Note: the PDK is modified. The flow below ran on IHP SG13G2 with a modified .lib file, in which the cells' delays, pin capacitances and power were randomly rescaled. The results are therefore not those of the original IHP SG13G2. The other PDK files (.lef, .gds, wire RC) are unchanged.

`config.mk`:
```
export PLATFORM = ihp-sg13g2
export DESIGN_NAME = cat_vec_reader
export DESIGN_NICKNAME = d
export VERILOG_FILES = /design/src/rtl/cat_vec_pkg.sv /design/src/rtl/cat_vec_stage_buf.sv /design/src/rtl/cat_vec_reader.sv
export SDC_FILE = /design/constraint.sdc
export NUM_CORES = 1
export LEC_CHECK = 0
export CAP_MARGIN = 10
export CORE_UTILIZATION = 39
export CTS_BUF_LIST = sg13g2_buf_2
export DETAILED_ROUTE_END_ITERATION = 6
export DONT_BUFFER_PORTS = 1
export LIB_FILES = /design/modified/sg13g2_stdcell_typ_1p20V_25C.lib
export MAX_ROUTING_LAYER = Metal4
export PLACE_DENSITY = 0.66
export SYNTH_ARGS = -nofsm -noshare
export SYNTH_HDL_FRONTEND = slang
export SYNTH_HIERARCHICAL = 1
export SYNTH_SLANG_ARGS = --single-unit
```
`constraint.sdc`:
```
create_clock -name clk_in -period 4.5 [get_ports clk_in]
set_input_delay 0.9 -clock clk_in [delete_from_list [all_inputs] [get_ports clk_in]]
set_output_delay 0.9 -clock clk_in [all_outputs]
set_load 0.01 [all_outputs]
```
`src/rtl/cat_vec_pkg.sv`:
```
// Shared state type and default geometry for the concatenated-vector reader.
package cat_vec_pkg;

    typedef enum logic [1:0] {StIdle, StPull, StDrain} state_e;

    localparam int unsigned DefNBits       = 16;
    localparam int unsigned DefVecElements = 8;
    localparam int unsigned DefElementsIn  = 2;
    localparam int unsigned DefElementsOut = 4;

    localparam int unsigned Cap         = DefElementsIn + DefElementsOut;
    localparam int unsigned PullsPerVec = DefVecElements / DefElementsIn;
    localparam int unsigned BeatsPerVec = DefVecElements / DefElementsOut;
    localparam int unsigned FillW       = $clog2(Cap + 1);

endpackage

```
`src/rtl/cat_vec_stage_buf.sv`:
```
// Staging buffer: appends ElementsIn-wide chunks, pops ElementsOut-wide beats from element 0.
module cat_vec_stage_buf #(
    parameter int unsigned NBits       = 16,
    parameter int unsigned ElementsIn  = 2,
    parameter int unsigned ElementsOut = 4,
    localparam int unsigned BufCap     = ElementsIn + ElementsOut,
    localparam int unsigned FillBits   = $clog2(BufCap + 1)
) (
    input  logic                         clk_in,
    input  logic                         rst_in,
    input  logic                         flush,
    input  logic                         push,
    input  logic [ElementsIn*NBits-1:0]  push_data,
    input  logic                         pop,
    output logic [FillBits-1:0]          fill,
    output logic [ElementsOut*NBits-1:0] data
);

    logic [BufCap*NBits-1:0] mem_q, mem_d;
    logic [FillBits-1:0]     fill_q, fill_d, base;

    // Slots at and above fill are always zero, so a push can simply be OR-ed in.
    always_comb begin
        mem_d = mem_q;
        base  = fill_q;
        if (pop) begin
            mem_d = mem_q >> (ElementsOut * NBits);
            base  = fill_q - FillBits'(ElementsOut);
        end
        if (push) begin
            mem_d = mem_d | ({{(ElementsOut*NBits){1'b0}}, push_data} << (int'(base) * NBits));
        end
        fill_d = base + (push ? FillBits'(ElementsIn) : '0);
    end

    always_ff @(posedge clk_in) begin
        if (rst_in || flush) begin
            mem_q  <= '0;
            fill_q <= '0;
        end else begin
            mem_q  <= mem_d;
            fill_q <= fill_d;
        end
    end

    assign fill = fill_q;
    assign data = mem_q[ElementsOut*NBits-1:0];

endmodule

```
`src/rtl/cat_vec_reader.sv`:
```
// Pulls one concatenated vector per src_valid episode and re-emits it as ElementsOut-wide beats.
module cat_vec_reader
    import cat_vec_pkg::*;
#(
    parameter int unsigned NBits       = DefNBits,
    parameter int unsigned VecElements = DefVecElements,
    parameter int unsigned ElementsIn  = DefElementsIn,
    parameter int unsigned ElementsOut = DefElementsOut
) (
    input  logic                         clk_in,
    input  logic                         rst_in,
    input  logic                         src_valid,
    output logic                         src_rd_en,
    input  logic [ElementsIn*NBits-1:0]  src_data,
    output logic [ElementsOut*NBits-1:0] m_data,
    output logic                         m_valid,
    input  logic                         m_ready,
    output logic                         m_last,
    output logic                         busy,
    output logic                         err
);

    localparam int unsigned BufCap   = ElementsIn + ElementsOut;
    localparam int unsigned NumPulls = VecElements / ElementsIn;
    localparam int unsigned NumBeats = VecElements / ElementsOut;
    localparam int unsigned FillBits = $clog2(BufCap + 1);
    localparam int unsigned PullW    = $clog2(NumPulls + 1);
    localparam int unsigned BeatW    = $clog2(NumBeats + 1);

    state_e              state_q, state_d;
    logic [PullW-1:0]    pull_cnt_q, pull_cnt_d;
    logic [BeatW-1:0]    out_cnt_q, out_cnt_d;
    logic                armed_q, armed_d;
    logic                err_q, err_d;
    logic [FillBits-1:0] fill;
    logic                pop, flush, room;

    cat_vec_stage_buf #(
        .NBits      (NBits),
        .ElementsIn (ElementsIn),
        .ElementsOut(ElementsOut)
    ) u_stage_buf (
        .clk_in   (clk_in),
        .rst_in   (rst_in),
        .flush    (flush),
        .push     (src_rd_en),
        .push_data(src_data),
        .pop      (pop),
        .fill     (fill),
        .data     (m_data)
    );

    assign m_valid = (state_q != StIdle) && (int'(fill) >= int'(ElementsOut));
    assign pop     = m_valid && m_ready;
    assign m_last  = m_valid && (out_cnt_q == BeatW'(NumBeats - 1));
    assign busy    = (state_q != StIdle);
    assign err     = err_q;
    // A same-cycle pop frees a beat's worth of slots before the new chunk lands.
    assign room    = (int'(fill) - (pop ? int'(ElementsOut) : 0) + int'(ElementsIn))
                     <= int'(BufCap);

    always_comb begin
        state_d    = state_q;
        pull_cnt_d = pull_cnt_q;
        out_cnt_d  = pop ? out_cnt_q + BeatW'(1) : out_cnt_q;
        armed_d    = armed_q;
        err_d      = err_q;
        flush      = 1'b0;
        src_rd_en  = 1'b0;
        unique case (state_q)
            StIdle: begin
                if (!src_valid) begin
                    armed_d = 1'b1;
                end else if (armed_q) begin
                    state_d    = StPull;
                    pull_cnt_d = '0;
                    out_cnt_d  = '0;
                    armed_d    = 1'b0;
                end
            end
            StPull: begin
                if (!src_valid) begin
                    err_d   = 1'b1;
                    flush   = 1'b1;
                    state_d = StIdle;
                end else if (room) begin
                    src_rd_en  = 1'b1;
                    pull_cnt_d = pull_cnt_q + PullW'(1);
                    if (pull_cnt_q == PullW'(NumPulls - 1)) state_d = StDrain;
                end
            end
            StDrain: begin
                if (pop && (out_cnt_q == BeatW'(NumBeats - 1))) state_d = StIdle;
            end
            default: state_d = StIdle;
        endcase
    end

    always_ff @(posedge clk_in) begin
        if (rst_in) begin
            state_q    <= StIdle;
            pull_cnt_q <= '0;
            out_cnt_q  <= '0;
            armed_q    <= 1'b1;
            err_q      <= 1'b0;
        end else begin
            state_q    <= state_d;
            pull_cnt_q <= pull_cnt_d;
            out_cnt_q  <= out_cnt_d;
            armed_q    <= armed_d;
            err_q      <= err_d;
        end
    end

endmodule

```
`ihp-sg13g2_excerpts/config.mk`:
```
# From ihp-sg13g2/config.mk (excerpt)
# A value set with ?= is a default, which the design's own settings replace.
export DONT_USE_CELLS += \
sg13g2_lgcp_1 \
sg13g2_sighold \
sg13g2_slgcp_1 \
sg13g2_dfrbp_2
export IO_PLACER_V ?= Metal2
export IO_PLACER_H ?= Metal3
export MIN_ROUTING_LAYER    ?= Metal2
export MAX_ROUTING_LAYER    ?= Metal5
```
`ihp-sg13g2_excerpts/tech.lef`:
```
# From ihp-sg13g2/lef/sg13g2_tech.lef (excerpt)
LAYER Metal1
  TYPE ROUTING ;
  DIRECTION HORIZONTAL ;
  PITCH 0.42 ;
  WIDTH 0.16 ;
END Metal1
LAYER Metal2
  TYPE ROUTING ;
  DIRECTION VERTICAL ;
  PITCH 0.48 ;
  WIDTH 0.20 ;
END Metal2
LAYER Metal3
  TYPE ROUTING ;
  DIRECTION HORIZONTAL ;
  PITCH 0.42 ;
  WIDTH 0.20 ;
END Metal3
LAYER Metal4
  TYPE ROUTING ;
  DIRECTION VERTICAL ;
  PITCH 0.48 ;
  WIDTH 0.20 ;
END Metal4
LAYER Metal5
  TYPE ROUTING ;
  DIRECTION HORIZONTAL ;
  PITCH 0.42 ;
  WIDTH 0.20 ;
END Metal5
# From ihp-sg13g2/lef/sg13g2_stdcell.lef (excerpt)
SITE CoreSite
  CLASS CORE ;
  SIZE 0.48 BY 3.78 ;
END CoreSite
```
`ihp-sg13g2_excerpts/setRC.tcl`:
```
# From ihp-sg13g2/setRC.tcl (excerpt)
# Resistance in kohm and capacitance in pF, per um of wire. Final timing uses extracted values instead.
set_layer_rc -layer Metal2 -resistance 2.53519E-03 -capacitance 1.69121E-04
set_layer_rc -layer Metal3 -resistance 1.54329E-03 -capacitance 1.82832E-04
set_layer_rc -layer Metal4 -resistance 6.31424E-04 -capacitance 1.66454E-04
set_layer_rc -layer Metal5 -resistance 6.84051E-04 -capacitance 8.57431E-05
set_wire_rc -signal -resistance 2.07259E-03 -capacitance 1.73072E-04
set_wire_rc -clock -resistance 2.48603E-03 -capacitance 1.44812E-04
```
`ihp-sg13g2_excerpts/modified/cells.lib`:
```
/* Modified .lib (not the original IHP SG13G2 values) */
/* Excerpt of the modified library that the flow read. Cells: for some kinds of gate, the type with
   the most total area after synthesis of run 1. Some cells of the worst setup path after synthesis
   of run 1 are included. Some of that path's arcs have their delay table, with only the index
   points near the path's slews and loads. Where several tables fit an arc's edges, the slowest sets
   its delay; tables that set no delay on this path are left out. Further tables are examples, with
   their first few index points only. Everything else is left out. */
/* /design/modified/sg13g2_stdcell_typ_1p20V_25C.lib (modified) */
library (sg13g2_stdcell_typ_1p20V_25C) {
  delay_model : table_lookup;
  capacitive_load_unit (1,pf);
  leakage_power_unit : "1pW";
  time_unit : "1ns";
  voltage_unit : "1V";
  nom_voltage : 1.2;
  power_lut_template (POWER_7x7ds1) {
    variable_1 : input_transition_time;
    variable_2 : total_output_net_capacitance;
  }
  lu_table_template (TIMING_DELAY_7x7ds1) {
    variable_1 : input_net_transition;
    variable_2 : total_output_net_capacitance;
  }
  power_lut_template (passive_POWER_7x1ds1) {
    variable_1 : input_transition_time;
  }
  cell (sg13g2_a21oi_1) {
    area : 9.072;
    cell_leakage_power : 75.5548;
    pin (Y) {
      direction : "output";
      function : "!((A1*A2)+B1)";
    }
    pin (A1) {
      direction : "input";
      capacitance : 0.00262211;
    }
    pin (A2) {
      direction : "input";
      capacitance : 0.00265306;
    }
    pin (B1) {
      direction : "input";
      capacitance : 0.00250411;
    }
  }
  cell (sg13g2_a21oi_2) {
    area : 14.5152;
    pin (Y) {
      direction : "output";
      function : "!((A1*A2)+B1)";
      timing () {
        related_pin : "B1";
        timing_sense : negative_unate;
        timing_type : combinational;
        when : "(A1 * !A2)";
        cell_rise (TIMING_DELAY_7x7ds1) {
          index_1 ("0.0966, 0.174");
          index_2 ("0.001, 0.0468, 0.078");
          values ( \
            "0.0786046, 0.252796, 0.360809", \
            "0.096591, 0.293139, 0.402407" \
          );
        }
      }
    }
    pin (A1) {
      direction : "input";
      capacitance : 0.00505734;
    }
    pin (A2) {
      direction : "input";
      capacitance : 0.00528984;
    }
    pin (B1) {
      direction : "input";
      capacitance : 0.0049069;
    }
  }
  cell (sg13g2_and2_1) {
    area : 9.072;
    cell_leakage_power : 137.61;
    pin (X) {
      direction : "output";
      function : "(A*B)";
      timing () {
        related_pin : "B";
        timing_sense : positive_unate;
        timing_type : combinational;
        cell_rise (TIMING_DELAY_7x7ds1) {
          index_1 ("0.0186, 0.0966, 0.174, 0.3294");
          index_2 ("0.001, 0.0234");
          values ( \
            "0.107005, 0.210958", \
            "0.153691, 0.258835", \
            "0.185519, 0.292472", \
            "0.231429, 0.342193" \
          );
        }
      }
    }
    pin (A) {
      direction : "input";
      capacitance : 0.00223745;
    }
    pin (B) {
      direction : "input";
      capacitance : 0.00223179;
    }
  }
  cell (sg13g2_buf_1) {
    area : 7.2576;
    cell_leakage_power : 62.8807;
    pin (X) {
      direction : "output";
      function : "A";
      timing () {
        related_pin : "A";
        timing_sense : positive_unate;
        timing_type : combinational;
        cell_rise (TIMING_DELAY_7x7ds1) {
          index_1 ("0.0186, 0.0966, 0.174");
          index_2 ("0.001, 0.0234, 0.039");
          values ( \
            "0.0606351, 0.140684, 0.193847", \
            "0.101229, 0.182058, 0.235307", \
            "0.126621, 0.20835, 0.261498" \
          );
        }
      }
      internal_power () {
        related_pin : "A";
        rise_power (POWER_7x7ds1) {
          index_1 ("0.0186, 0.0966");
          index_2 ("0.001, 0.0234");
          values ( \
            "0.00428582, 0.00459332", \
            "0.00408229, 0.00433433" \
          );
        }
      }
    }
    pin (A) {
      direction : "input";
      capacitance : 0.00176544;
    }
  }
  cell (sg13g2_dfrbpq_1) {
    area : 48.9888;
    cell_leakage_power : 260.363;
    pin (Q) {
      direction : "output";
      function : "IQ";
      timing () {
        related_pin : "CLK";
        timing_sense : non_unate;
        timing_type : rising_edge;
        cell_rise (TIMING_DELAY_7x7ds1) {
          index_1 ("0.0186, 0.0966");
          index_2 ("0.001, 0.0234, 0.039");
          values ( \
            "0.282925, 0.401016, 0.479418", \
            "0.350928, 0.470061, 0.548673" \
          );
        }
      }
    }
    pin (CLK) {
      direction : "input";
      capacitance : 0.00321283;
      internal_power () {
        rise_power (passive_POWER_7x1ds1) {
          index_1 ("0.0186, 0.0966, 0.174");
          values ( \
            "0.00850604, 0.00820859, 0.00822891" \
          );
        }
      }
    }
    pin (D) {
      direction : "input";
      capacitance : 0.00164676;
    }
    pin (RESET_B) {
      direction : "input";
      capacitance : 0.00590053;
    }
    ff (IQ,IQN) {
      clear : "RESET_B'";
      clocked_on : "CLK";
      next_state : "D";
    }
  }
  cell (sg13g2_inv_1) {
    area : 5.4432;
    cell_leakage_power : 42.2121;
    pin (Y) {
      direction : "output";
      function : "!(A)";
      timing () {
        related_pin : "A";
        timing_sense : negative_unate;
        timing_type : combinational;
        cell_rise (TIMING_DELAY_7x7ds1) {
          index_1 ("0.0186, 0.0966, 0.174");
          index_2 ("0.001, 0.0234, 0.039");
          values ( \
            "0.0353713, 0.146023, 0.220396", \
            "0.0685134, 0.219092, 0.296428", \
            "0.08507, 0.276972, 0.363328" \
          );
        }
      }
    }
    pin (A) {
      direction : "input";
      capacitance : 0.00318287;
    }
  }
  cell (sg13g2_nand2b_1) {
    area : 9.072;
    cell_leakage_power : 81.0293;
    pin (Y) {
      direction : "output";
      function : "!(!A_N*B)";
    }
    pin (A_N) {
      direction : "input";
      capacitance : 0.00179374;
    }
    pin (B) {
      direction : "input";
      capacitance : 0.0024203;
    }
  }
  cell (sg13g2_nand3_1) {
    area : 9.072;
    pin (Y) {
      direction : "output";
      function : "!(A*B*C)";
      timing () {
        related_pin : "A";
        timing_sense : negative_unate;
        timing_type : combinational;
        cell_fall (TIMING_DELAY_7x7ds1) {
          index_1 ("0.0966, 0.174");
          index_2 ("0.001, 0.0234");
          values ( \
            "0.136064, 0.425479", \
            "0.167841, 0.494565" \
          );
        }
      }
    }
    pin (A) {
      direction : "input";
      capacitance : 0.00230382;
    }
    pin (B) {
      direction : "input";
      capacitance : 0.00240759;
    }
    pin (C) {
      direction : "input";
      capacitance : 0.00238334;
    }
  }
  cell (sg13g2_nand3b_1) {
    area : 12.7008;
    pin (Y) {
      direction : "output";
      function : "!(!A_N*B*C)";
      timing () {
        related_pin : "C";
        timing_sense : negative_unate;
        timing_type : combinational;
        cell_fall (TIMING_DELAY_7x7ds1) {
          index_1 ("0.0186, 0.0966, 0.174");
          index_2 ("0.001, 0.0234");
          values ( \
            "0.11806, 0.38477", \
            "0.167035, 0.444824", \
            "0.199783, 0.495935" \
          );
        }
      }
    }
    pin (A_N) {
      direction : "input";
      capacitance : 0.00177805;
    }
    pin (B) {
      direction : "input";
      capacitance : 0.00237847;
    }
    pin (C) {
      direction : "input";
      capacitance : 0.00239187;
    }
  }
  cell (sg13g2_nor2_1) {
    area : 7.2576;
    cell_leakage_power : 42.291;
    pin (Y) {
      direction : "output";
      function : "!(A+B)";
      timing () {
        related_pin : "A";
        timing_sense : negative_unate;
        timing_type : combinational;
        cell_rise (TIMING_DELAY_7x7ds1) {
          index_1 ("0.0186, 0.0966, 0.174");
          index_2 ("0.001, 0.0234");
          values ( \
            "0.049918, 0.205771", \
            "0.0780766, 0.242808", \
            "0.0933769, 0.275123" \
          );
        }
      }
    }
    pin (A) {
      direction : "input";
      capacitance : 0.00273661;
    }
    pin (B) {
      direction : "input";
      capacitance : 0.00262715;
    }
  }
  cell (sg13g2_o21ai_1) {
    area : 9.072;
    cell_leakage_power : 101.312;
    pin (Y) {
      direction : "output";
      function : "!((A1+A2)*B1)";
      timing () {
        related_pin : "A2";
        timing_sense : negative_unate;
        timing_type : combinational;
        cell_rise (TIMING_DELAY_7x7ds1) {
          index_1 ("0.0186, 0.0966, 0.174");
          index_2 ("0.001, 0.0234");
          values ( \
            "0.116383, 0.430564", \
            "0.174916, 0.501464", \
            "0.215999, 0.570722" \
          );
        }
      }
      internal_power () {
        related_pin : "B1";
        rise_power (POWER_7x7ds1) {
          index_1 ("0.0186, 0.0966");
          index_2 ("0.001, 0.0234");
          values ( \
            "0.00189875, 0.00247455", \
            "0.0017268, 0.00220992" \
          );
        }
      }
    }
    pin (A1) {
      direction : "input";
      capacitance : 0.00354013;
    }
    pin (A2) {
      direction : "input";
      capacitance : 0.00350763;
    }
    pin (B1) {
      direction : "input";
      capacitance : 0.00337011;
    }
  }
  cell (sg13g2_or4_1) {
    area : 14.5152;
    cell_leakage_power : 94.3228;
    pin (X) {
      direction : "output";
      function : "(A+B+C+D)";
      timing () {
        related_pin : "A";
        timing_sense : positive_unate;
        timing_type : combinational;
        cell_rise (TIMING_DELAY_7x7ds1) {
          index_1 ("0.0186, 0.0966");
          index_2 ("0.001, 0.0234, 0.039");
          values ( \
            "0.120239, 0.2442, 0.322849", \
            "0.196921, 0.32061, 0.399286" \
          );
        }
      }
    }
    pin (A) {
      direction : "input";
      capacitance : 0.00207028;
    }
    pin (B) {
      direction : "input";
      capacitance : 0.00199772;
    }
    pin (C) {
      direction : "input";
      capacitance : 0.00197151;
    }
    pin (D) {
      direction : "input";
      capacitance : 0.00190583;
    }
  }
  cell (sg13g2_tiehi) {
    area : 7.2576;
    cell_leakage_power : 48.1949;
    pin (L_HI) {
      direction : "output";
      function : "1";
    }
  }
  cell (sg13g2_xnor2_1) {
    area : 14.5152;
    cell_leakage_power : 93.4882;
    pin (Y) {
      direction : "output";
      function : "!(A^B)";
      timing () {
        related_pin : "A";
        timing_sense : non_unate;
        timing_type : combinational;
        cell_rise (TIMING_DELAY_7x7ds1) {
          index_1 ("0.0186, 0.0966, 0.174");
          index_2 ("0.001, 0.0234");
          values ( \
            "0.103353, 0.354188", \
            "0.155682, 0.415308", \
            "0.18819, 0.468097" \
          );
        }
      }
    }
    pin (A) {
      direction : "input";
      capacitance : 0.00657749;
    }
    pin (B) {
      direction : "input";
      capacitance : 0.00595332;
    }
  }
}
```
Results with the modified .lib:
# Use of the excerpt's cells after synthesis of run 1
# synth_cells_by_type
lib_cell,n,area_um2
dfrbpq_1,107,5241.8
o21ai_1,98,889.1
buf_1,103,747.5
nand2b_1,65,589.7
or4_1,32,464.5
a21oi_1,36,326.6
nand3_1,35,317.5
and2_1,34,308.4
inv_1,42,228.6
nor2_1,10,72.6
xnor2_1,3,43.5
a21oi_2,1,14.5
tiehi,2,14.5
nand3b_1,1,12.7
other types (15),67,638.6
all cells,636,9910.2

# Cell delays on the worst setup path before layout of run 1
# OpenSTA, ideal clock, no wires.
# synth_launch
kind,input port to flip-flop
port_arrival_ns,0.9000
# synth_path_arcs
lib_cell,arc,edge_in_out,input_slew_ns,load_pF,cell_delay_ns
nand3b_1,C to Y,rise to fall,0.0000,0.0048,0.1510
a21oi_2,B1 to Y,fall to rise,0.1334,0.0210,0.1680
buf_1,A to X,rise to rise,0.1499,0.0209,0.1910
buf_1,A to X,rise to rise,0.1160,0.0276,0.2030
nand3_1,A to Y,rise to fall,0.1478,0.0033,0.1895
o21ai_1,A2 to Y,fall to rise,0.1451,0.0023,0.2203
and2_1,B to X,rise to rise,0.1579,0.0016,0.1819
# synth_capture
arrival_ns,2.2048
required_ns,4.2803
path_slack_ns,2.0755

Results with the modified .lib:
==> results of run 1 <==
==> worst paths after layout <==
| kind | to | cells past startpoint | slack (ns) |
|---|---|---|---|
| worst min-delay path | err | 1 | 0.51 |
| worst min register to register | pull_cnt_q[1] | 2 | 0.55 |
| worst max-delay path | u_stage_buf/mem_q[71] | 7 | 1.47 |
| worst max register to register | u_stage_buf/mem_q[71] | 7 | 1.47 |
==> metal layers <==
layer | vias to the layer above | part of all wire | wire, µm
Metal5 | - | 0 | 0
Metal4 | 0 | 0.025 | 481
Metal3 | 81 | 0.44 | 8470
Metal2 | 1939 | 0.53 | 10300
Metal1 | 2169 | - | -
==> power by group through the flow <==
stage          sequential, mW  clock (mW)  combinational (mW)
2_1_floorplan            1.01           0              0.0525
3_3_place_gp             1.02           0              0.0605
3_5_place_dp             1.02           0              0.0616
4_1_cts                 0.992       0.288              0.0620
5_1_grt                 0.991       0.321              0.0728
6_report                0.991       0.274              0.0632
==> through the flow <==
stage / cell area, µm² / worst slack (ns) / power (mW) / instances / hold WS (ns)
after floorplan: 10700 / 2.08 / 1.07 / 741 / 0.471
after global placement: 10300 / 1.61 / 1.08 / 694 / 0.488
after detailed placement: 10300 / 1.42 / 1.08 / 694 / 0.508
after CTS: 10400 / 1.47 / 1.34 / 716 / 0.478
after global routing: 10400 / 1.23 / 1.38 / 716 / 0.405
final: 10400 / 1.47 / 1.33 / 716 / 0.514
==> cells in the final DEF (no fill, tap or decap), drive strengths merged <==
cell,count
dfrbpq,107
tiehi,107
o21ai,98
buf,83
nand2b,65
inv,47
a21oi,37
nand3,35
and2,34
nand2,33
or4,32
nor2,11
or2,5
nor3,4
nor2b,4
nand4,3
xnor2,3
a21o,2
xor2,2
nand3b,1
and3,1
a22oi,1
tielo,1
==> layout make-up <==
type                       instances  share of cell area
sequential                       107               0.502
multi-input combinational        371               0.337
tie                              108              0.0751
timing repair buffer              66              0.0459
inverter                          42              0.0219
clock buffer                      17              0.0148
clock inverter                     5             0.00261
==> cell families after synthesis <==
| group | Yosys count |
|---|---|
| AND/OR/NAND/NOR | 228 |
| buffers and inverters | 155 |
| AO/OA/AOI/OAI | 138 |
| flip-flops | 107 |
| XOR/XNOR | 5 |
| other | 3 |
==> state kept, by name, summed over array words and instances (netlist names) <==
register           count
u_stage_buf/mem_q     96
pull_cnt_q             3
out_cnt_q              2
state_q                2
u_stage_buf/fill       2
armed_q                1
err                    1
==> impl_metrics.json, run 1 <==
{
  "status": "finished, violations left",
  "violations": "fanout limit",
  "fp-row-count": 41,
  "final-max-slew-violation-count": 0,
  "grt_max_degree": 17,
  "diodes": 0,
  "drt_iter0_markers": 193,
  "syn_inst": 636,
  "drt-total-wl_um": 19200,
  "grt-busiest-layer": "Metal2",
  "drv_fanout": 1,
  "route.detailed.drc": 0,
  "seq_area_frac_synth": 0.529,
  "die_height_um": 194,
  "drive_above_1_share": 0.0293,
  "ys_top_cells_by_area": "dfrbpq_1 (53%), o21ai_1 (9.0%), buf_1 (7.5%)",
  "root_buffer": "buf_2",
  "seqPwrFrac": 0.746,
  "yosys_register_bits": 107,
  "synth_compound_area_frac": 0.128,
  "synthMostInstantiatedCell": "dfrbpq_1",
  "grtUsagemetal3": 0.108,
  "cts-htree-levels": 4,
  "synth_top_area_frac": 0.529,
  "antenna_found_initial": 0,
  "routed-via-count": 4189,
  "die-width_um": 194,
  "maxCapViolCount": 0,
  "fmax_mhz": 330,
  "viasPerCell": 5.85,
  "cts_sinks": 107,
  "yosysWarnings": 4,
  "clk_pin_slew_ns": 0.11,
  "hold_path_class": "in -> reg",
  "synth_area_per_cell_um2": 15.6,
  "cp.arrival_ns": 3.17,
  "final-setup-viol-count": 0,
  "metal4_usage": 0,
  "synth_cell_type_count": 29,
  "core_um2": 24600,
  "power_density_nw_per_um2": 127,
  "relSlewSlack": 0.771,
  "hp-start": "rst_in",
  "synth_flop_cell": "dfrbpq_1",
  "clkLatencyLatePin_ns": 0.45,
  "timing.setup.tns_ns": 0,
  "synth_comb_area_leader": "simple AND/OR/NAND/NOR gates",
  "critPathTopFamily": "compound AO/OA/AOI/OAI gates",
  "power_switching_uw": 268,
  "synthTopCellsByCount": "dfrbpq_1 (107), buf_1 (103), o21ai_1 (98)",
  "worstMarginPinSlew_ns": 0.573,
  "synth_xor_area_frac": 0.00732,
  "cp.buffers_inverters": 2,
  "multi_input_area_um2": 3520,
  "cts_setup_buffers": 0,
  "p_leak_nw": 732,
  "cts_hold_buf": 0,
  "tritoncts": "done",
  "cts_buffers": 17,
  "cp-startpoint": "state_q[0]",
  "netlist_area_um2": 9910,
  "grt_pass1_vias": 4223,
  "clockBufferDepth": 2,
  "area_growth_pct": 5.31,
  "io_buffers": 0,
  "intPower_mw": 1.06,
  "die-area_um2": 37800,
  "grt_pass1_wl_um": 29700,
  "fin_crit_ns": 3.03,
  "use_metal2": 0.175,
  "switching_share": 0.202,
  "ios": 105,
  "num-fill-cells": 1532,
  "path_cells": "o21ai_1 > nor2_2 > xor2_1 > nand4_1 > buf_1 > buf_1 > o21ai_1",
  "final_util": 0.424,
  "yosys.area_share.simple": 0.220,
  "cp.required_ns": 4.64,
  "cts_resized": 0,
  "startpoint_type": "register",
  "start_util": 0.402,
  "r2r-start": "state_q[0]",
  "ant_nets": 0,
  "tap_cells": 0,
  "clkPwrFrac": 0.206,
  "fin_worst_skew_ns": 0.0210,
  "combPwrFrac": 0.048,
  "crit_fanout": 8,
  "cp_slowest_cell": "nand4_1",
  "slowest_delay_ns": 0.62,
  "layout.nets": 749,
  "finalCritPeriodShare": 0.673,
  "first_pass_iters": 4,
  "ir_drop_mv": 1.28,
  "endpoint_kind": "register",
  "register_area_um2": 5240,
  "yosysTopAreaCell": "dfrbpq_1",
  "dp_hpwl_um": 15500,
  "hold_viol": 0,
  "synthMuxAreaShare": 0,
  "overflow": 0,
  "grt_setup_unrepaired": "false",
  "track_usage": 0.0955,
  "wire_per_inst_um": 26.9,
  "path_class": "reg -> reg",
  "routabilityCongestion": 0.643
}
No activity file was read; power rests on OpenSTA's default activity.
==> run 2, diff against run 1 <==
--- a/config.mk
+++ b/config.mk
@@ -5,6 +5,7 @@
 export SDC_FILE = /design/constraint.sdc
 export NUM_CORES = 1
 export LEC_CHECK = 0
+export ABC_AREA = 1
 export CAP_MARGIN = 10
 export CORE_UTILIZATION = 39
 export CTS_BUF_LIST = sg13g2_buf_2
@@ -12,7 +13,7 @@
 export DONT_BUFFER_PORTS = 1
 export LIB_FILES = /design/modified/sg13g2_stdcell_typ_1p20V_25C.lib
 export MAX_ROUTING_LAYER = Metal4
-export PLACE_DENSITY = 0.66
+export PLACE_DENSITY = 0.68
 export SYNTH_ARGS = -nofsm -noshare
 export SYNTH_HDL_FRONTEND = slang
 export SYNTH_HIERARCHICAL = 1
==> constraint.sdc (replaced) <==
create_clock -name clk_in -period 2.49 [get_ports clk_in]
set_input_delay 0.498 -clock clk_in [delete_from_list [all_inputs] [get_ports clk_in]]
set_output_delay 0.498 -clock clk_in [all_outputs]
set_load 0.01 [all_outputs]
Results with the modified .lib:
==> run 2 against run 1 <==
  * The flow still finishes with violations (fanout limit)
  * Final cell count up 19%
  * Utilization shrank 0.82 points
  * Synthesized area increased by 7.7%
  * Sequential cell count unchanged
  * Wire length fell by 0.41%
  * Global-route usage is 0.37 points lower
  * Total power rose by 88%
  * First-iteration DRC count fell by 11%
  * Non-clock buffer count increased by 7
  * Clock-buffer cell count is the same
  * Sequential share of layout area shrank 3.2 points
==> impl_metrics.json, run 2 <==
{
  "cts-htree-levels": 4,
  "clockBufferDepth": 2,
  "synth_cell_type_count": 23,
  "die_height_um": 200,
  "metal4_length_um": 154,
  "fin_worst_skew_ns": 0.0153,
  "fin_crit_ns": 2.17,
  "final_common_cell": "nor2_1",
  "cts_sinks": 107,
  "mostFrequentLayoutCells": "nor2_1 (192), tiehi (107), dfrbpq_1 (106), a21oi_1 (103), inv_1 (87)",
  "power_switching_uw": 536,
  "grt_setup_unrepaired": "false",
  "path_cells": "nor2_2 > nor3_2 > nor2_1 > nor2_1 > buf_1",
  "cp.required_ns": 1.99,
  "combPwrFrac": 0.074,
  "ys_top_cells_by_area": "dfrbpq_1 (49%), nor2_1 (13%), a21oi_1 (8.8%)",
  "wl_metal2_um": 10400,
  "finalPower_mw": 2.50,
  "root_buffer": "buf_2",
  "grt_pass1_vias": 4610,
  "endpoint_kind": "output pin",
  "start_util": 0.398,
  "layout.nets": 886,
  "drt_iter0_markers": 171,
  "wire_per_inst_um": 22.5,
  "grt_max_degree": 17,
  "layout_setup_ws_ns": 0.324,
  "yosysWarnings": 4,
  "yosysTopAreaCell": "dfrbpq_1",
  "diodes": 0,
  "seqPwrFrac": 0.724,
  "largest_register_ff_count": 96,
  "fp-row-count": 43,
  "drv_fanout": 1,
  "power_density_nw_per_um2": 224,
  "violations": "fanout limit",
  "cp.arrival_ns": 1.67,
  "maxCapViolCount": 0,
  "netlist_area_um2": 10700,
  "critPathTopFamily": "simple AND/OR/NAND/NOR gates",
  "switching_share": 0.214,
  "p_leak_nw": 798,
  "synth_area_per_cell_um2": 14.0,
  "final-max-slew-violation-count": 0,
  "slowest_delay_ns": 0.45,
  "yosys_register_bits": 107,
  "relSlewSlack": 0.883,
  "die-width_um": 200,
  "viasPerCell": 5.10,
  "tritoncts": "done",
  "startpoint_type": "register",
  "final_util": 0.416,
  "io_buffers": 0,
  "clkLatencyLatePin_ns": 0.46,
  "ir_drop_mv": 4.87,
  "drt-total-wl_um": 19200,
  "synthMostInstantiatedCell": "nor2_1",
  "drive_above_1_share": 0.0633,
  "holdWs_ns": 0.107,
  "intPower_mw": 1.97,
  "clkPwrFrac": 0.202,
  "core_um2": 26800,
  "clk_pin_slew_ns": 0.12,
  "antenna_found_initial": 0,
  "cts_buffers": 17,
  "cp.buffers_inverters": 1,
  "synth_flop_cell": "dfrbpq_1",
  "seq_area_frac_synth": 0.491,
  "hold_path_class": "in -> reg",
  "area_growth_pct": 4.49,
  "hold_viol": 0,
  "crit_fanout": 5,
  "status": "finished, violations left",
  "ios": 105,
  "grt_pass1_wl_um": 30100,
  "cp_slowest_cell": "dfrbpq_2",
  "dp_hpwl_um": 15100,
  "cpMostUsedCell": "nor2_1",
  "top_register": "u_stage_buf/mem_q",
  "detailedPlace.worstSlack_ns": 0.0983,
  "synthTopCellsByCount": "nor2_1 (192), dfrbpq_1 (107), a21oi_1 (103)",
  "wl_metal3_um": 8590,
  "syn_inst": 760,
  "fmax_mhz": 462,
  "routed-via-count": 4350,
  "overflow": 0,
  "path_class": "reg -> out",
  "track_usage": 0.0918,
  "first_pass_iters": 4,
  "route.detailed.drc": 0,
  "top_regs": "u_stage_buf/mem_q (96), pull_cnt_q (3)",
  "die-area_um2": 40200,
  "ant_nets": 0,
  "routabilityCongestion": 0.629,
  "synth_top_area_frac": 0.491,
  "tap_cells": 0,
  "timing.setup.tns_ns": 0,
  "finalCritPeriodShare": 0.870,
  "worstMarginPinSlew_ns": 0.293,
  "final-setup-viol-count": 0
}
## run 2: cell count changes in the layout (fill, tap and decap cells not counted), moves of 4 or more
cell and delta:
nor2_1 +182, nor2_2 +4, or4_1 -32, inv_1 +40
a21oi_1 +67, nor3_2 +19, nor2b_1 +64, nand3_1 -35
nand2b_1 -63, o21ai_1 -98, nor3_1 +20, and2_1 -33
nand2_1 +5
## run 2: repair_timing
item | 4_1_cts | 5_1_grt
endpoints found under the hold margin | 0 | 2
hold buffers | 0 | 3
setup buffers | 0 | 1
resized for setup | 0 | 3
setup endpoints to repair | 0 | 37
## run 2: final timing paths
check,start,endpoint,slack [ns],cells past startpoint
setup reg to reg,state_q[1],u_stage_buf/mem_q[91],0.35,9
setup / recovery,state_q[1],src_rd_en,0.32,5
hold reg to reg,out_cnt_q[0],out_cnt_q[0],0.58,2
hold / removal,rst_in,err,0.11,1
## run 2: layout make-up
cell class	instances	area (µm²)
Fill cell	1725	15700
Sequential cell	107	5240
Multi-Input combinational cell	458	3900
Tie cell	108	784
Timing Repair Buffer	73	562
Inverter	85	483
Clock buffer	17	154
Clock inverter	5	27.2
## run 2: per-layer routing
layer | vias up | global-route usage | part of all wire
Metal5 | - | - | 0
Metal4 | 0 | 0 | 0.0080
Metal3 | 37 | 0.110 | 0.45
Metal2 | 1880 | 0.161 | 0.54
Metal1 | 2433 | - | -
## run 2: through the flow
| stage | std cells | instance area (µm²) |
|---|---|---|
| 2_1_floorplan | 865 | 11400 |
| 3_3_place_gp | 827 | 10900 |
| 3_5_place_dp | 827 | 10900 |
| 4_1_cts | 849 | 11100 |
| 5_1_grt | 853 | 11200 |
| 6_report | 853 | 11200 |
## run 2: cells by family (layout without fill, tap and decap cells)
logic type,after synthesis,after routing,share of synthesized area
simple gates,355,355,0.278
flops,107,107,0.491
buf+inv,192,180,0.142
other cells,3,108,0.00204
compound gates,103,103,0.0875
## run 2: power groups by stage
stage / sequential [mW] / combinational [mW] / clock [mW]
after global routing: 1.81 / 0.214 / 0.600
final: 1.81 / 0.184 / 0.506
after floorplan: 1.85 / 0.159 / 0
after detailed placement: 1.87 / 0.181 / 0
after CTS: 1.81 / 0.182 / 0.537
after global placement: 1.87 / 0.179 / 0
==> run 3, diff against run 2 <==
==> constraint.sdc (replaced) <==
create_clock -name clk_in -period 2.49 [get_ports clk_in]
set_input_delay 0.249 -clock clk_in [delete_from_list [all_inputs] [get_ports clk_in]]
set_output_delay 0.249 -clock clk_in [all_outputs]
set_load 0.01 [all_outputs]
Results with the modified .lib:
==> run 3 against run 2 <==
  * Via count is 1.3% lower
  * Critical endpoint is now u_stage_buf/mem_q[30]
  * Clock skew is 0.0040 ns higher
  * Sequential cell count stayed put
  * Sequential power is essentially flat
  * The flow still finishes with violations (fanout limit)
  * Critical path depth up 5
  * Largest cell class unchanged
==> impl_metrics.json, run 3 (synthesized netlist as in run 2, its figures left out) <==
{
  "cts_sinks": 107,
  "worstMarginPinSlew_ns": 0.291,
  "viasPerCell": 5.02,
  "clockBufferDepth": 2,
  "wire_per_inst_um": 21.9,
  "io_buffers": 0,
  "clkPwrFrac": 0.196,
  "hold_viol": 0,
  "grt_setup_unrepaired": "false",
  "core_um2": 26800,
  "cp.required_ns": 2.72,
  "metal4_length_um": 81,
  "violations": "fanout limit",
  "ant_nets": 0,
  "intPower_mw": 1.97,
  "diodes": 0,
  "r2r-start": "state_q[1]",
  "overflow": 0,
  "maxCapViolCount": 0,
  "endpoint_kind": "register",
  "p_leak_nw": 792,
  "grt_max_degree": 17,
  "final-setup-viol-count": 0,
  "power_density_nw_per_um2": 222,
  "routed.top_layer": "Metal4",
  "mostFrequentLayoutCells": "nor2_1 (192), tiehi (107), dfrbpq_1 (106), a21oi_1 (103), inv_1 (87)",
  "layout.nets": 888,
  "fp-row-count": 43,
  "hp-start": "src_valid",
  "area_growth_pct": 5.27,
  "drv_fanout": 1,
  "die-width_um": 200,
  "routabilityCongestion": 0.628,
  "grt_pass1_vias": 4482,
  "path_class": "reg -> reg",
  "tap_cells": 0,
  "start_util": 0.398,
  "drt-total-wl_um": 18700,
  "drt_iter0_markers": 148,
  "final_common_cell": "nor2_1",
  "fin_worst_skew_ns": 0.0193,
  "switching_share": 0.209,
  "grt_pass1_wl_um": 29400,
  "cp.arrival_ns": 2.40,
  "track_usage": 0.0899,
  "cp-startpoint": "state_q[1]",
  "wl_metal2_um": 10100,
  "fmax_mhz": 460,
  "fin_crit_ns": 2.17,
  "cts-htree-levels": 4,
  "drive_above_1_share": 0.0620,
  "clk_pin_slew_ns": 0.12,
  "cts_buffers": 17,
  "startpoint_type": "register",
  "dp_hpwl_um": 15100,
  "first_pass_iters": 4,
  "top_regs": "u_stage_buf/mem_q (96), pull_cnt_q (3)",
  "antenna_found_initial": 0,
  "status": "finished, violations left",
  "finalCritPeriodShare": 0.872,
  "combPwrFrac": 0.076,
  "largest_register_ff_count": 96,
  "seqPwrFrac": 0.727,
  "root_buffer": "buf_2",
  "relSlewSlack": 0.884,
  "crit_fanout": 8,
  "final-max-slew-violation-count": 0,
  "wl_metal3_um": 8540,
  "ir_drop_mv": 2.58,
  "route.detailed.drc": 0,
  "top_register": "u_stage_buf/mem_q",
  "ios": 105,
  "final_util": 0.419,
  "power_switching_uw": 520,
  "timing.setup.tns_ns": 0,
  "die_height_um": 200,
  "routed-via-count": 4293,
  "clkLatencyLatePin_ns": 0.45,
  "die-area_um2": 40200,
  "hold_path_class": "in -> reg",
  "tritoncts": "done"
}
-- run 3: metrics by stage --
stage	setup slack [ns]	area, µm²	instances	hold slack (ns)	power [mW]
floorplan	0.573	11400	865	0.340	2.01
global placement	0.352	10900	822	0.351	2.05
detailed placement	0.309	10900	822	0.356	2.05
CTS	0.211	11100	846	0.00371	2.52
global route	0.0158	11200	855	0.000138	2.61
finish	0.318	11200	855	0.0663	2.49
-- run 3: worst paths after layout --
path                                 to  slack [ns]  depth (start not counted)
hold reg to reg            out_cnt_q[0]        0.58                          2
setup / recovery  u_stage_buf/mem_q[30]        0.32                         10
setup reg to reg  u_stage_buf/mem_q[30]        0.32                         10
hold / removal               state_q[0]        0.07                          4
-- run 3: power by group through the flow --
stage | clock network (mW) | logic [mW] | registers (mW)
after floorplan | 0 | 0.159 | 1.85
after global routing | 0.581 | 0.220 | 1.81
after detailed placement | 0 | 0.179 | 1.87
final | 0.489 | 0.190 | 1.81
after global placement | 0 | 0.179 | 1.87
after CTS | 0.525 | 0.183 | 1.81
-- run 3: layer usage --
layer   up-vias  GRT usage
Metal1     2428          -
Metal2     1840      0.156
Metal3       25      0.109
Metal4        0          0
Metal5        -          -
-- run 3: what timing repair did --
action / in CTS / in global routing
hold endpoints to repair: 8 / 10
gates resized for setup: 0 / 2
hold buffers: 2 / 9
setup buffers: 0 / 0
setup endpoints to repair: 0 / 2
-- run 3: area by class of cell --
cell class                 count  area [µm²]
clock inverter                 5        27.2
timing repair buffer          75         650
fill                        1725       15600
clock buffer                  17         154
multi-input combinational    458        3900
inverter                      85         483
tie                          108         784
sequential                   107        5240
-- run 3: worst max-delay path, stage by stage, from the launching register on --
cell and delay, ns:
dfrbpq_1 0.47, nor2_2 0.15, nor3_2 0.17, buf_2 0.24, buf_1 0.20, buf_1 0.22, buf_1 0.21, nor2_1 0.08
a21oi_1 0.08, a21oi_1 0.05, nor2_1 0.09
